### src/rtl/multicycle_ctrl.sv
// Main control FSM for the multicycle CPU: sequences the shared datapath through
// fetch/decode/execute/memory/write-back, stalls on memory and counts retired instructions.
module multicycle_ctrl #(
  parameter int unsigned COUNT_W = 32
) (
  input  logic               clk,
  input  logic               rst_n,
  input  logic [5:0]         opcode,
  input  logic               zero,
  input  logic               mem_ready,
  output logic               pc_en,
  output logic               iord,
  output logic               mem_read,
  output logic               mem_write,
  output logic               ir_write,
  output logic [1:0]         reg_dst,
  output logic [1:0]         mem_to_reg,
  output logic               reg_write,
  output logic               alu_src_a,
  output logic [1:0]         alu_src_b,
  output logic [1:0]         alu_op,
  output logic [1:0]         pc_source,
  output logic               illegal_op,
  output logic [COUNT_W-1:0] instr_count,
  output logic [3:0]         state
);

  localparam logic [5:0] OP_R    = 6'b000000;
  localparam logic [5:0] OP_LW   = 6'b100011;
  localparam logic [5:0] OP_SW   = 6'b101011;
  localparam logic [5:0] OP_BEQ  = 6'b000100;
  localparam logic [5:0] OP_BNE  = 6'b000101;
  localparam logic [5:0] OP_J    = 6'b000010;
  localparam logic [5:0] OP_JAL  = 6'b000011;
  localparam logic [5:0] OP_ADDI = 6'b001000;

  typedef enum logic [3:0] {
    S_IDLE   = 4'd0,
    S_FETCH  = 4'd1,
    S_DECODE = 4'd2,
    S_MEMADR = 4'd3,
    S_MEMRD  = 4'd4,
    S_MEMWB  = 4'd5,
    S_MEMWR  = 4'd6,
    S_EXEC   = 4'd7,
    S_ALUWB  = 4'd8,
    S_BRANCH = 4'd9,
    S_JUMP   = 4'd10,
    S_JAL    = 4'd11,
    S_ADDIEX = 4'd12,
    S_ADDIWB = 4'd13
  } state_e;

  state_e               state_q, state_d;
  logic [COUNT_W-1:0]   count_q, count_d;
  logic                 started_q;
  logic                 retire;

  // started_q holds IDLE for one extra cycle after reset release, so the
  // first FETCH lands on the second rising edge.
  always_ff @(posedge clk or negedge rst_n) begin
    if (!rst_n) begin
      state_q   <= S_IDLE;
      count_q   <= '0;
      started_q <= 1'b0;
    end else begin
      state_q   <= state_d;
      count_q   <= count_d;
      started_q <= 1'b1;
    end
  end

  always_comb begin
    state_d    = state_q;
    retire     = 1'b0;
    pc_en      = 1'b0;
    iord       = 1'b0;
    mem_read   = 1'b0;
    mem_write  = 1'b0;
    ir_write   = 1'b0;
    reg_dst    = 2'b00;
    mem_to_reg = 2'b00;
    reg_write  = 1'b0;
    alu_src_a  = 1'b0;
    alu_src_b  = 2'b00;
    alu_op     = 2'b00;
    pc_source  = 2'b00;
    illegal_op = 1'b0;
    case (state_q)
      S_IDLE: if (started_q) state_d = S_FETCH;
      S_FETCH: begin
        mem_read = 1'b1;
        if (mem_ready) begin
          ir_write  = 1'b1;
          pc_en     = 1'b1;
          alu_src_b = 2'b01;
          state_d   = S_DECODE;
        end
      end
      S_DECODE: begin
        alu_src_b = 2'b11;
        case (opcode)
          OP_LW, OP_SW:   state_d = S_MEMADR;
          OP_R:           state_d = S_EXEC;
          OP_BEQ, OP_BNE: state_d = S_BRANCH;
          OP_J:           state_d = S_JUMP;
          OP_JAL:         state_d = S_JAL;
          OP_ADDI:        state_d = S_ADDIEX;
          default: begin
            illegal_op = 1'b1;
            state_d    = S_FETCH;
          end
        endcase
      end
      S_MEMADR: begin
        alu_src_a = 1'b1;
        alu_src_b = 2'b10;
        state_d   = (opcode == OP_LW) ? S_MEMRD : S_MEMWR;
      end
      S_MEMRD: begin
        iord     = 1'b1;
        mem_read = 1'b1;
        if (mem_ready) state_d = S_MEMWB;
      end
      S_MEMWB: begin
        mem_to_reg = 2'b01;
        reg_write  = 1'b1;
        retire     = 1'b1;
        state_d    = S_FETCH;
      end
      S_MEMWR: begin
        iord      = 1'b1;
        mem_write = 1'b1;
        if (mem_ready) begin
          retire  = 1'b1;
          state_d = S_FETCH;
        end
      end
      S_EXEC: begin
        alu_src_a = 1'b1;
        alu_op    = 2'b10;
        state_d   = S_ALUWB;
      end
      S_ALUWB: begin
        reg_dst   = 2'b01;
        reg_write = 1'b1;
        retire    = 1'b1;
        state_d   = S_FETCH;
      end
      S_BRANCH: begin
        alu_src_a = 1'b1;
        alu_op    = 2'b01;
        pc_source = 2'b01;
        pc_en     = (opcode == OP_BNE) ? ~zero : zero;
        retire    = 1'b1;
        state_d   = S_FETCH;
      end
      S_JUMP: begin
        pc_en     = 1'b1;
        pc_source = 2'b10;
        retire    = 1'b1;
        state_d   = S_FETCH;
      end
      S_JAL: begin
        pc_en      = 1'b1;
        pc_source  = 2'b10;
        reg_write  = 1'b1;
        reg_dst    = 2'b10;
        mem_to_reg = 2'b10;
        retire     = 1'b1;
        state_d    = S_FETCH;
      end
      S_ADDIEX: begin
        alu_src_a = 1'b1;
        alu_src_b = 2'b10;
        state_d   = S_ADDIWB;
      end
      S_ADDIWB: begin
        reg_write = 1'b1;
        retire    = 1'b1;
        state_d   = S_FETCH;
      end
      default: state_d = S_IDLE;
    endcase
    count_d = retire ? count_q + COUNT_W'(1) : count_q;
  end

  assign instr_count = count_q;
  assign state       = state_q;

endmodule

### config.mk
export PLATFORM = asap7
export DESIGN_NAME = multicycle_ctrl
export DESIGN_NICKNAME = d
export VERILOG_FILES = /design/src/rtl/multicycle_ctrl.sv
export SDC_FILE = /design/constraint.sdc
export NUM_CORES = 1
export LEC_CHECK = 0
export BUFFER_PORTS_ARGS = -buffer_cell BUFx2_ASAP7_75t_R
export CAP_MARGIN = 5
export CORE_ASPECT_RATIO = 1.4
export CORE_MARGIN = 2
export CORE_UTILIZATION = 25
export CORNER = BC
export DETAILED_ROUTE_END_ITERATION = 8
export GPL_ROUTABILITY_DRIVEN = 0
export PLACE_DENSITY = 0.53
export SYNTH_ARGS = -nofsm -noshare
export SYNTH_HDL_FRONTEND = slang
export SYNTH_SLANG_ARGS = --single-unit
### constraint.sdc
# times in ps, capacitances in fF
create_clock -name clk -period 520 [get_ports clk]
set_input_delay 52 -clock clk [delete_from_list [all_inputs] [get_ports clk]]
set_output_delay 52 -clock clk [all_outputs]
set_load 0.5 [all_outputs]
; Word level (Yosys, flattened, before mapping)
; Index checks and enable logic that the tools add are counted.
[word_totals]
ram_bits = 0
rom_bits = 0
output_inout_bits = 54
latch_bits = 0
n_memories = 0
inputBits = 10
reg_bits = 37
[op_classes]
div_mod_pow = 0
n_reduce_logical = 13
bitwise_logic = 1
n_mux = 25
eq_ne = 24
n_addsub = 1
mul = 0
shift = 0
order_cmp = 0
[op_table]
columns = cell, count
row1 = $pmux W4 S9, 1
row2 = $add A32 B1 Y32 const B, 1
row3 = $eq A4 B4 Y1 const B, 6
row4 = $pmux W4 S6, 1
row5 = $eq A4 B3 Y1 const B, 4
row6 = $mux W4, 4
row7 = $pmux W2 S2, 4
row8 = $eq A6 B2 Y1 const B, 2
row9 = $eq A6 B3 Y1 const B, 2
row10 = $eq A6 B6 Y1 const B, 2
row11 = $reduce_or A2 Y1, 6
row12 = $mux W1, 11
row13 = $eq A4 B2 Y1 const B, 2
row14 = $ne A2 B2 Y1 const B, 4
row15 = $reduce_or A4 Y1, 2
row16 = $reduce_or A8 Y1, 1
row17 = $eq A6 B4 Y1 const B, 1
row18 = $logic_not A6 Y1, 1
row19 = $pmux W2 S3, 1
row20 = $reduce_or A6 Y1, 1
row21 = $eq A4 B1 Y1 const B, 1
row22 = $logic_not A4 Y1, 1
row23 = $reduce_and A4 Y1, 1
row24 = $pmux W1 S3, 1
row25 = 3 further kinds, 3

; Depth between registers and ports, before layout
; Gate-level depths: netlist of run 1.
[depth]
word_depth = 4
mapped_depth = 7
mapped_depth_nobuf = 5

; Worst setup path before layout of run 1
; No wires, ideal clock.
[synth_timing]
kind = flip-flop to flip-flop
startpoint = register count_q[5], in the netlist instr_count[5]
endpoint = register count_q[21], in the netlist instr_count[21]
setup_slack_ps = 291.6
t_required_ps = 505.3
arrival_time_ps = 213.7
path_stages_with_launch = 7
path_cell_list = DFFASRHQNx1 > OR5x1 > OR5x1 > BUFx2 > NOR2x1 > AND5x1 > XNOR2x2
[synth_between]
elab_chain_cells = 1
[synth_lines]
columns = element, line
row1 = "start, declared", 55  ; logic [COUNT_W-1:0] count_q, count_d;
row2 = "start signal, assigned", 68  ; count_q <= count_d;
row3 = $add A32 B1 Y32, 185  ; count_d = retire ? count_q + COUNT_W'(1) : count_q;
; No other way between the ends.
; A chain may end at the register's enable or synchronous reset.

; Worst setup path after layout of run 1
[layout_timing]
startpoint = register state_q[0], in the netlist state[0]
endpoint = output pc_en
[layout_between]
elab_chain_cells = 3
[layout_lines]
columns = element, line
row1 = "start, declared", 54  ; state_e state_q, state_d;
row2 = "start signal, assigned", 67  ; state_q <= state_d;
row3 = $eq A4 B4 Y1, 89  ; case (state_q)
row4 = $reduce_or A2 Y1 (no source line), -
row5 = $pmux W1 S3 (*), 89
row6 = "end, declared", 11  ; output logic pc_en,
; Mark *: on every way between the ends. The rest lies on a longest branch, timed or not.

==> run metrics, run 1 <==
status complete, no violations; num ports 64; Final HPWL DP 673 µm; TritonCTS Buffers 5; P&R area growth vs syn 24.9%; Worst Hold Class in -> reg; htree depth 2; Initial Util 25.7%; Worst Setup End Kind output pin; largest cells by area after synthesis DFFASRHQNx1 (40%), XNOR2x2 (8.6%), INVx1 (5.4%); final hold vios 0; synthesized flop and latch total 37; Post-CTS Setup Inserts 0; syn_area_per_cell 0.139 µm²; CP Max Fanout 12; Final period util 56.1%; Antenna Cells 0; Max Clk Rate 3.43 GHz; Die H 18.1 µm; clk buf depth 2; later-pin clock latency in the skew report 44 ps; GRT overflow 0; TritonCTS sink count 37; Clock Tree Root BUFx4; Final Skew 3.86 ps; post-synthesis sequential area ratio 39.6%; core footprint 138 µm²; Worst VDD drop approximately 2 mV; Yosys warnings 1; max_cap viols 0; Buffers on Ports 63; Via-to-Cell Ratio 5.81; post-synth top area share between 30% and 40%; Die X 14.1 µm; Leak 24.1 nW; Final ANT Viol Nets 0; CP required 468 ps; number of global-route vias before repair between 2000 and 2500; layout cell share with drive strength beyond 1 34.8%; library cells used by synthesis 33; pre-CTS worst setup slack 236 ps; Arrival @ worst endpoint 240 ps; Total Routing Usage GR a little over 4%; Routed Wire Length ~850 µm; CTS tree built; First-pass DRT Iterations 4; max-slew violation count 0; Initial DRC Count 72; final setup fails 0; Residual DRC 0; CTS clock-pin slew for the worst setup and hold paths between 15 and 20 ps; wire per inst about 1.9 µm; pwr/cell area 8890 nW/µm²; largest net degree at the start of global routing 38; unrepaired setup endpoints after global routing no; min Tclk post-route around 300 ps; final setup margin 228 ps; Post-Synthesis Cells about 250; fin nets 360; Setup TNS 0 ps; Startpoint Class flop; Slew @ Worst Pin 134 ps; die area 254 µm²; CTS Hold Buffers Added 0; Mapped Area 35.4 µm²; Crit Path Class reg -> out; first-pass GRT wire length between 1000 and 1500 µm; Rows 51; fill count 678; final core utilization between 30% and 40%; Vias 2633; slew margin rel. around three fifths; Post-CTS Resized 0; Synth area leader DFFASRHQNx1
-- state kept, by name (all words and copies together), names as in the netlist --
| name | flops |
|---|---|
| state | 4 |
| started_q | 1 |
| instr_count | 32 |
-- cells in the final DEF, fill, tap and decap left out, drive strengths merged, types with 4 or more instances in the layout --
cell	synthesis	layout
BUF	11	68
INV	46	49
TIEHI	1	38
DFFASRHQN	37	37
XNOR2	30	30
NOR2	15	15
OR4	15	15
AND3	14	14
AND2	13	13
AO21	11	11
OR3	10	10
OR5	8	8
AND4	8	8
OR2	6	6
OA21	6	6
AND5	5	5
NAND2	4	4
-- layout make-up --
type	count	area [µm²]	area share, %
clock buffers	5	0.510	1.15
well taps	102	2.97	6.73
inverters	46	2.23	5.04
multi-input cells	159	18.0	40.6
flip-flops and latches	37	14.0	31.7
repair buffers	63	4.59	10.4
tie cells	38	1.66	3.76
clock inverters	3	0.262	0.593
-- routing by layer --
metal	global-route usage, %	vias to the layer above	share of wire, %	wire length (µm)
M7	0	-	0	0
M2	7.73	1471	34	291
M5	1.21	0	3.2	27
M6	0	0	0	0
M4	2.72	29	13	109
M3	8.24	137	49	416
M1	-	996	-	-
-- logic make-up after synthesis --
logic type / after synthesis / synth area share [%]
AO/OA/AOI/OAI: 28 / 9.06
flip-flops: 37 / 39.6
AND/OR/NAND/NOR: 99 / 26.7
XOR/XNOR: 32 / 14.9
buffers and inverters: 57 / 9.55
other: 1 / 0.124
-- per-stage QoR --
step,hold slack [ps],instances,power (mW),area (µm²)
after floorplan,35.1,291,0.285,37.0
after global placement,39.4,445,0.329,43.4
after detailed placement,39.7,445,0.329,43.4
after CTS,26.5,453,0.397,44.2
after global routing,28.3,453,0.410,44.2
final,27.8,453,0.393,44.2
-- critical path, stage by stage (launching register included) --
cell         delay (ps)
DFFASRHQNx1          76
INVx1                32
AND2x2               31
AND3x1               19
AO221x1              22
BUFx2                14
-- path summary, 6_finish.rpt --
check                           slack [ps]                     endpoint                   startpoint  depth (start not counted)
worst max-delay path                   228                        pc_en         state[0]$_DFFE_PN0P_                          5
worst min-delay path                    28         state[0]$_DFFE_PN0P_                    opcode[4]                          3
worst max register to register         230  instr_count[18]$_DFFE_PN0P_         state[0]$_DFFE_PN0P_                          5
worst min register to register          39  instr_count[31]$_DFFE_PN0P_  instr_count[31]$_DFFE_PN0P_                          1
max in group asynchronous              464  instr_count[14]$_DFFE_PN0P_                        rst_n                          1
min in group asynchronous               28  instr_count[26]$_DFFE_PN0P_                        rst_n                          1
-- Yosys cell counts (all sizes together) --
cell and instances:
NAND2 4, AND4 8, NOR3 1, DFFASRHQN 37, AO21 11, OA21 6, AO221 3, BUF 11
TIEHI 1, OAI21 1, NOR2 15, OR2 6, XOR2 2, AND3 14, AO32 3, OR3 10
OA33 1, OA221 1, AND5 5, AND2 13, AOI221 1, AOI22 1, OR5 8, OR4 15
INV 46, XNOR2 30
-- power by group --
part | leakage [nW] | internal (mW) | total (mW) | switching [mW]
combinational | 19.2 | 0.0963 | 0.190 | 0.0936
clock | 0.576 | 0.0269 | 0.0684 | 0.0415
sequential | 4.25 | 0.102 | 0.135 | 0.0328
total | 24.1 | 0.225 | 0.393 | 0.168
(Power assumes the default switching activity.)
==> run 2: changes to the inputs <==
==> constraint.sdc (replaced) <==
# times in ps, capacitances in fF
create_clock -name clk -period 305 [get_ports clk]
set_input_delay 30.5 -clock clk [delete_from_list [all_inputs] [get_ports clk]]
set_output_delay 30.5 -clock clk [all_outputs]
set_load 0.5 [all_outputs]
==> run 2 against run 1 <==
  * Non-clock buffer count grew 3
  * Via count grew 0.15%
  * Final cell count grew 0.44%
  * Worst hold slack lost 20 ps
  * Worst setup slack lost 170 ps
  * Count of clock-buffer cells in the layout grew 1
  * Critical endpoint unchanged
==> run metrics, run 2 (synthesis gave the netlist of run 1 again) <==
CTS Hold Buffers Added 0 (unchanged); Final HPWL DP 696 µm (was 673 µm); final setup fails 0 (unchanged); Post-CTS Setup Inserts 0 (unchanged); Worst VDD drop 3.45 mV (was 2.00 mV); Cell Chain, Critical Path INVx1, AND2x2, AND2x2, AO221x1, BUFx2 (was INVx1, AND2x2, AND3x1, AO221x1, BUFx2); Final Skew 2.85 ps (was 3.86 ps); CTS tree built (unchanged); Leak 24.4 nW (was 24.1 nW); CP Max Fanout 11 (was 12); Initial Util 25.7% (unchanged); CP dominant cell by count AND2x2; Via-to-Cell Ratio 5.80 (was 5.81); GR M3 Demand/Resource 8.67% (was 8.24%); Buffers on Ports 63 (unchanged); Post-CTS Resized 0 (unchanged); slowest cell on the critical path DFFASRHQNx1 (unchanged); CTS clock-pin slew for the worst setup and hold paths 17 ps (was 18 ps); Die X 14.1 µm (unchanged); fin nets 363 (was 360); TritonCTS Buffers 5 (unchanged); First-pass DRT Iterations 4 (unchanged); CP required 275 ps (was 468 ps); Clock Tree Root BUFx4 (unchanged); final hold vios 0 (unchanged); slew margin rel. 60.0% (was 58.0%); M3 wire length 442 µm (was 416 µm); Rows 51 (unchanged); max_cap viols 0 (unchanged); GRT busiest layer M3 (unchanged); Final period util about 82%; pwr/cell area 15400 nW/µm² (was 8890 nW/µm²); wl on M2 304 µm (was 291 µm); Total Routing Usage GR 4.18% (was 4.07%); Initial DRC Count 92 (was 72); pre-CTS worst setup slack 64.8 ps (was 236 ps); Setup TNS 0 ps (unchanged); Worst Setup End Kind output pin (unchanged); core footprint 138 µm² (unchanged); num ports 64 (unchanged); htree depth 2 (unchanged); commonest non-fill, non-tap cells in the layout BUFx2 (63), INVx1 (44), TIEHIx1 (38), DFFASRHQNx1 (37), XNOR2x2 (19) (unchanged); Max Clk Rate around 4.0 GHz; final core utilization 32.4% (was 32.1%); grt M2 use 7.88% (was 7.73%); fill count 690 (was 678); unrepaired setup endpoints after global routing no (unchanged); max FFs per register 32 (unchanged); max-slew violation count 0 (unchanged); Worst Hold Class in -> reg (unchanged); DR WL M4 100 µm (was 109 µm); later-pin clock latency in the skew report 43 ps (was 44 ps); P&R area growth vs syn 25.7% (was 24.9%); number of global-route vias before repair 2539 (was 2441); Vias 2637 (was 2633); Final ANT Viol Nets 0 (unchanged); Startpoint Class flop (unchanged); TritonCTS sink count 37 (unchanged); wire per inst 1.92 µm (was 1.87 µm); Arrival @ worst endpoint 220 ps (was 240 ps); layout cell share with drive strength beyond 1 35.1% (was 34.8%); Routed Wire Length 875 µm (was 845 µm); Die H 18.1 µm (unchanged); crit-path max cell delay 67 ps (was 76 ps); final setup margin 54.4 ps (was 228 ps); most common cell after layout, fill and taps aside BUFx2 (unchanged); GRT overflow 0 (unchanged); die area 254 µm² (unchanged); Residual DRC 0 (unchanged); largest net degree at the start of global routing 38 (unchanged); min Tclk post-route 251 ps; Slew @ Worst Pin 128 ps (was 134 ps); first-pass GRT wire length 1350 µm (was 1310 µm); status complete, no violations (unchanged); M4 GRT Util 2.58% (was 2.72%); Antenna Cells 0 (unchanged); total power 0.686 mW (was 0.393 mW); clk buf depth 2 (unchanged); Crit Path Class reg -> out (unchanged)
run 2: power breakdown:
group | internal (mW) | switching, mW
combinational | 0.170 | 0.177
clock | 0.0630 | 0.0612
sequential | 0.175 | 0.0402
total | 0.408 | 0.278
run 2: final cells by class:
class | instances | area, µm² | area share (%)
clock buffer | 6 | 0.744 | 1.67
multi-input combinational | 159 | 18.0 | 40.3
tap | 102 | 2.97 | 6.68
clock inverter | 1 | 0.0729 | 0.164
tie | 38 | 1.66 | 3.73
timing repair buffer | 66 | 4.86 | 10.9
inverter | 46 | 2.23 | 5.01
sequential | 37 | 14.0 | 31.5
run 2: worst max-delay path: cells and delay by family (launching register included):
kind	cells	cell delay, ps
AO/OA/AOI/OAI	1	20
buffers and inverters	2	42
flip-flops	1	67
AND/OR/NAND/NOR	2	47
run 2: routing by layer:
metal,up-vias,share of wire [%]
M1,1002,-
M2,1464,35
M3,142,51
M4,29,11
M5,0,3.2
M6,0,0
M7,-,0
run 2: metrics by stage:
stage          hold WS [ps]  area [µm²]  instances
2_1_floorplan          13.6        37.0        291
3_3_place_gp           39.5        43.7        448
3_5_place_dp           39.7        43.7        448
4_1_cts                6.65        44.5        455
5_1_grt                6.81        44.5        455
6_report               7.71        44.5        455
run 2: final timing paths:
path / slack (ps) / startpoint / to / cells past startpoint
setup / recovery: 54 / state[3]$_DFFE_PN0P_ / pc_en / 5
hold / removal: 8 / opcode[4] / state[0]$_DFFE_PN0P_ / 3
setup reg to reg: 60 / state[3]$_DFFE_PN0P_ / instr_count[21]$_DFFE_PN0P_ / 5
hold reg to reg: 39 / instr_count[31]$_DFFE_PN0P_ / instr_count[31]$_DFFE_PN0P_ / 1
max in group asynchronous: 271 / rst_n / instr_count[6]$_DFFE_PN0P_ / 1
min in group asynchronous: 9 / rst_n / instr_count[26]$_DFFE_PN0P_ / 1
==> run 3: changes to the inputs <==
--- a/config.mk
+++ b/config.mk
@@ -13,7 +13,7 @@
 export CORNER = BC
 export DETAILED_ROUTE_END_ITERATION = 8
 export GPL_ROUTABILITY_DRIVEN = 0
-export PLACE_DENSITY = 0.53
+export PLACE_DENSITY = 0.54
 export SYNTH_ARGS = -nofsm -noshare
 export SYNTH_HDL_FRONTEND = slang
 export SYNTH_SLANG_ARGS = --single-unit
==> constraint.sdc (replaced) <==
# times in ps, capacitances in fF
create_clock -name clk -period 229 [get_ports clk]
set_input_delay 22.9 -clock clk [delete_from_list [all_inputs] [get_ports clk]]
set_output_delay 22.9 -clock clk [all_outputs]
set_load 0.5 [all_outputs]
==> run 3 against run 2 <==
  * Total power grew 43%
  * Routed wire length increased by 2.4%
  * Worst hold slack got worse by 1.2 ps
  * Sequential share of layout area is 1.3 points lower
  * Worst setup slack lost 47 ps
  * Clock power grew 65%
  * Critical path type unchanged
==> run metrics, run 3 (synthesis gave the netlist of run 1 again) <==
Initial DRC Count 68 (was 92); wire per inst 1.89 µm (was 1.92 µm); CTS clock-pin slew for the worst setup and hold paths 17 ps (about the same); Antenna Cells 0 (unchanged); largest net degree at the start of global routing 38 (unchanged); CP required 206 ps (was 275 ps); Final ANT Viol Nets 0 (unchanged); TritonCTS Buffers 5 (unchanged); Routed Wire Length 896 µm (was 875 µm); Worst VDD drop 4.99 mV (was 3.45 mV); CTS tree built (unchanged); Buffers on Ports 63 (unchanged); cells on worst reg2reg path 5 (unchanged); CP endpoint illegal_op (was pc_en); CP Max Fanout 8 (was 11); Setup TNS 0 ps (unchanged); Arrival @ worst endpoint 199 ps (was 220 ps); final hold vios 0 (unchanged); Crit Path Class reg -> out (unchanged); clk buf depth 2 (unchanged); Via-to-Cell Ratio 5.73 (was 5.80); reg-to-reg startpoint instr_count[8]$_DFFE_PN0P_ (was state[3]$_DFFE_PN0P_); Hold Slack 6.54 ps (was 7.71 ps); Final HPWL DP 708 µm (was 696 µm); Rows 51 (unchanged); Total Routing Usage GR 4.27% (was 4.18%); pwr/cell area 21200 nW/µm² (was 15400 nW/µm²); max_cap viols 0 (unchanged); core footprint 138 µm² (unchanged); Slew @ Worst Pin 137 ps (was 128 ps); die area 254 µm² (unchanged); max FFs per register 32 (unchanged); CP Depth 6 (was 5); r2r endpoint instr_count[21]$_DFFE_PN0P_ (unchanged); first-pass GRT wire length 1390 µm (was 1350 µm); later-pin clock latency in the skew report 42 ps (was 43 ps); Post-CTS Resized 0 (unchanged); crit-path max cell delay 44 ps (was 67 ps); Worst Setup End Kind output pin (unchanged); GRT busiest layer M3 (unchanged); Leak 26.8 nW (was 24.4 nW); Vias 2720 (was 2637); GRT overflow 0 (unchanged); max-slew violation count 0 (unchanged); DR WL M4 95 µm (was 100 µm); most common cell after layout, fill and taps aside BUFx2 (unchanged); status complete, no violations (unchanged); Max Clk Rate 4.51 GHz; M4 GRT Util 2.45% (was 2.58%); fin nets 382 (was 363); unrepaired setup endpoints after global routing no (unchanged); First-pass DRT Iterations 2 (was 4); M3 wire length 461 µm (was 442 µm); critical path launch point state[2]$_DFFE_PN0P_ (was state[3]$_DFFE_PN0P_); Initial Util 25.7% (unchanged); fill count 696 (was 690); commonest non-fill, non-tap cells in the layout BUFx2 (65), INVx1 (44), TIEHIx1 (38), DFFASRHQNx1 (37), BUFx3 (20) (was BUFx2 (63), INVx1 (44), TIEHIx1 (38), DFFASRHQNx1 (37), XNOR2x2 (19)); Final Skew 1.85 ps (was 2.85 ps); Die X 14.1 µm (unchanged); Worst Hold Class in -> async (was in -> reg); Final period util 96.9%; GR M3 Demand/Resource 8.91% (was 8.67%); P&R area growth vs syn 31.1% (was 25.7%); Startpoint Class flop (unchanged); Cell Chain, Critical Path BUFx3, BUFx3, AND2x2, AND3x1, AND3x1, BUFx2 (was INVx1, AND2x2, AND2x2, AO221x1, BUFx2); grt M2 use 8.23% (was 7.88%); Die H 18.1 µm (unchanged); Residual DRC 0 (unchanged); wl on M2 312 µm (was 304 µm); Clock Tree Root BUFx4 (unchanged); min Tclk post-route 222 ps; final setup fails 0 (unchanged); cell family with most CP delay simple AND/OR/NAND/NOR gates (was flip-flops); WP buf/inv 3 (was 2); htree depth 2 (unchanged); R2R setup slack 9 ps (was 60 ps); TritonCTS sink count 37 (unchanged); slew margin rel. 57.1% (was 60.0%); number of global-route vias before repair 2547 (was 2539); layout cell share with drive strength beyond 1 38.6% (was 35.1%); slowest cell on the critical path DFFASRHQNx1 (unchanged); num ports 64 (unchanged)
[run 3: cell count changes in the layout (fill, tap and decap cells not counted)]
cell / change
BUFx3: +17
BUFx2: +2
INVx3: -1
BUFx8: +2
[run 3: worst min path at each step]
stage | from | to | slack [ps] | cells past startpoint
CTS | rst_n | instr_count[30]$_DFFE_PN0P_ | 3 | 1
global placement | instr_count[31]$_DFFE_PN0P_ | instr_count[31]$_DFFE_PN0P_ | 39 | 1
floorplan | rst_n | instr_count[0]$_DFFE_PN0P_ | 6 | 0
detailed placement | instr_count[31]$_DFFE_PN0P_ | instr_count[31]$_DFFE_PN0P_ | 40 | 1
finish | rst_n | instr_count[27]$_DFFE_PN0P_ | 7 | 2
global route | rst_n | instr_count[30]$_DFFE_PN0P_ | 9 | 2
[run 3: per-stage QoR]
step	setup slack [ps]	std cells	utilization, %	area [µm²]	power (mW)
2_1_floorplan	0.620	291	-	37.0	0.647
3_3_place_gp	13.0	464	32.8	45.1	0.786
3_5_place_dp	11.3	464	32.8	45.1	0.785
4_1_cts	7.40	474	33.7	46.4	0.994
5_1_grt	1.11	475	33.8	46.4	1.03
6_report	7.17	475	33.8	46.4	0.984
[run 3: per-layer routing]
metal,share of wire (%),vias up
M7,0,-
M6,0,0
M5,3.0,0
M4,11,27
M3,51,143
M2,35,1506
M1,-,1044
[run 3: final cells by class]
class                      instances  area [µm²]  area share (%)
sequential                        37        14.0            30.2
multi-input combinational        159        18.0            38.7
tie                               38        1.66            3.58
clock buffer                       8        1.09            2.35
tap                              102        2.97            6.41
timing repair buffer              85        6.49            14.0
inverter                          46        2.23            4.80
[run 3: repair_timing]
item,CTS,global route
endpoints found under the setup margin,7,0
setup buffers,1,0
hold buffers,1,1
hold endpoints to repair,1,2
[run 3: where the power goes]
| part | internal (mW) | switching (mW) |
|---|---|---|
| registers | 0.232 | 0.0351 |
| logic | 0.251 | 0.261 |
| clock network | 0.121 | 0.0836 |
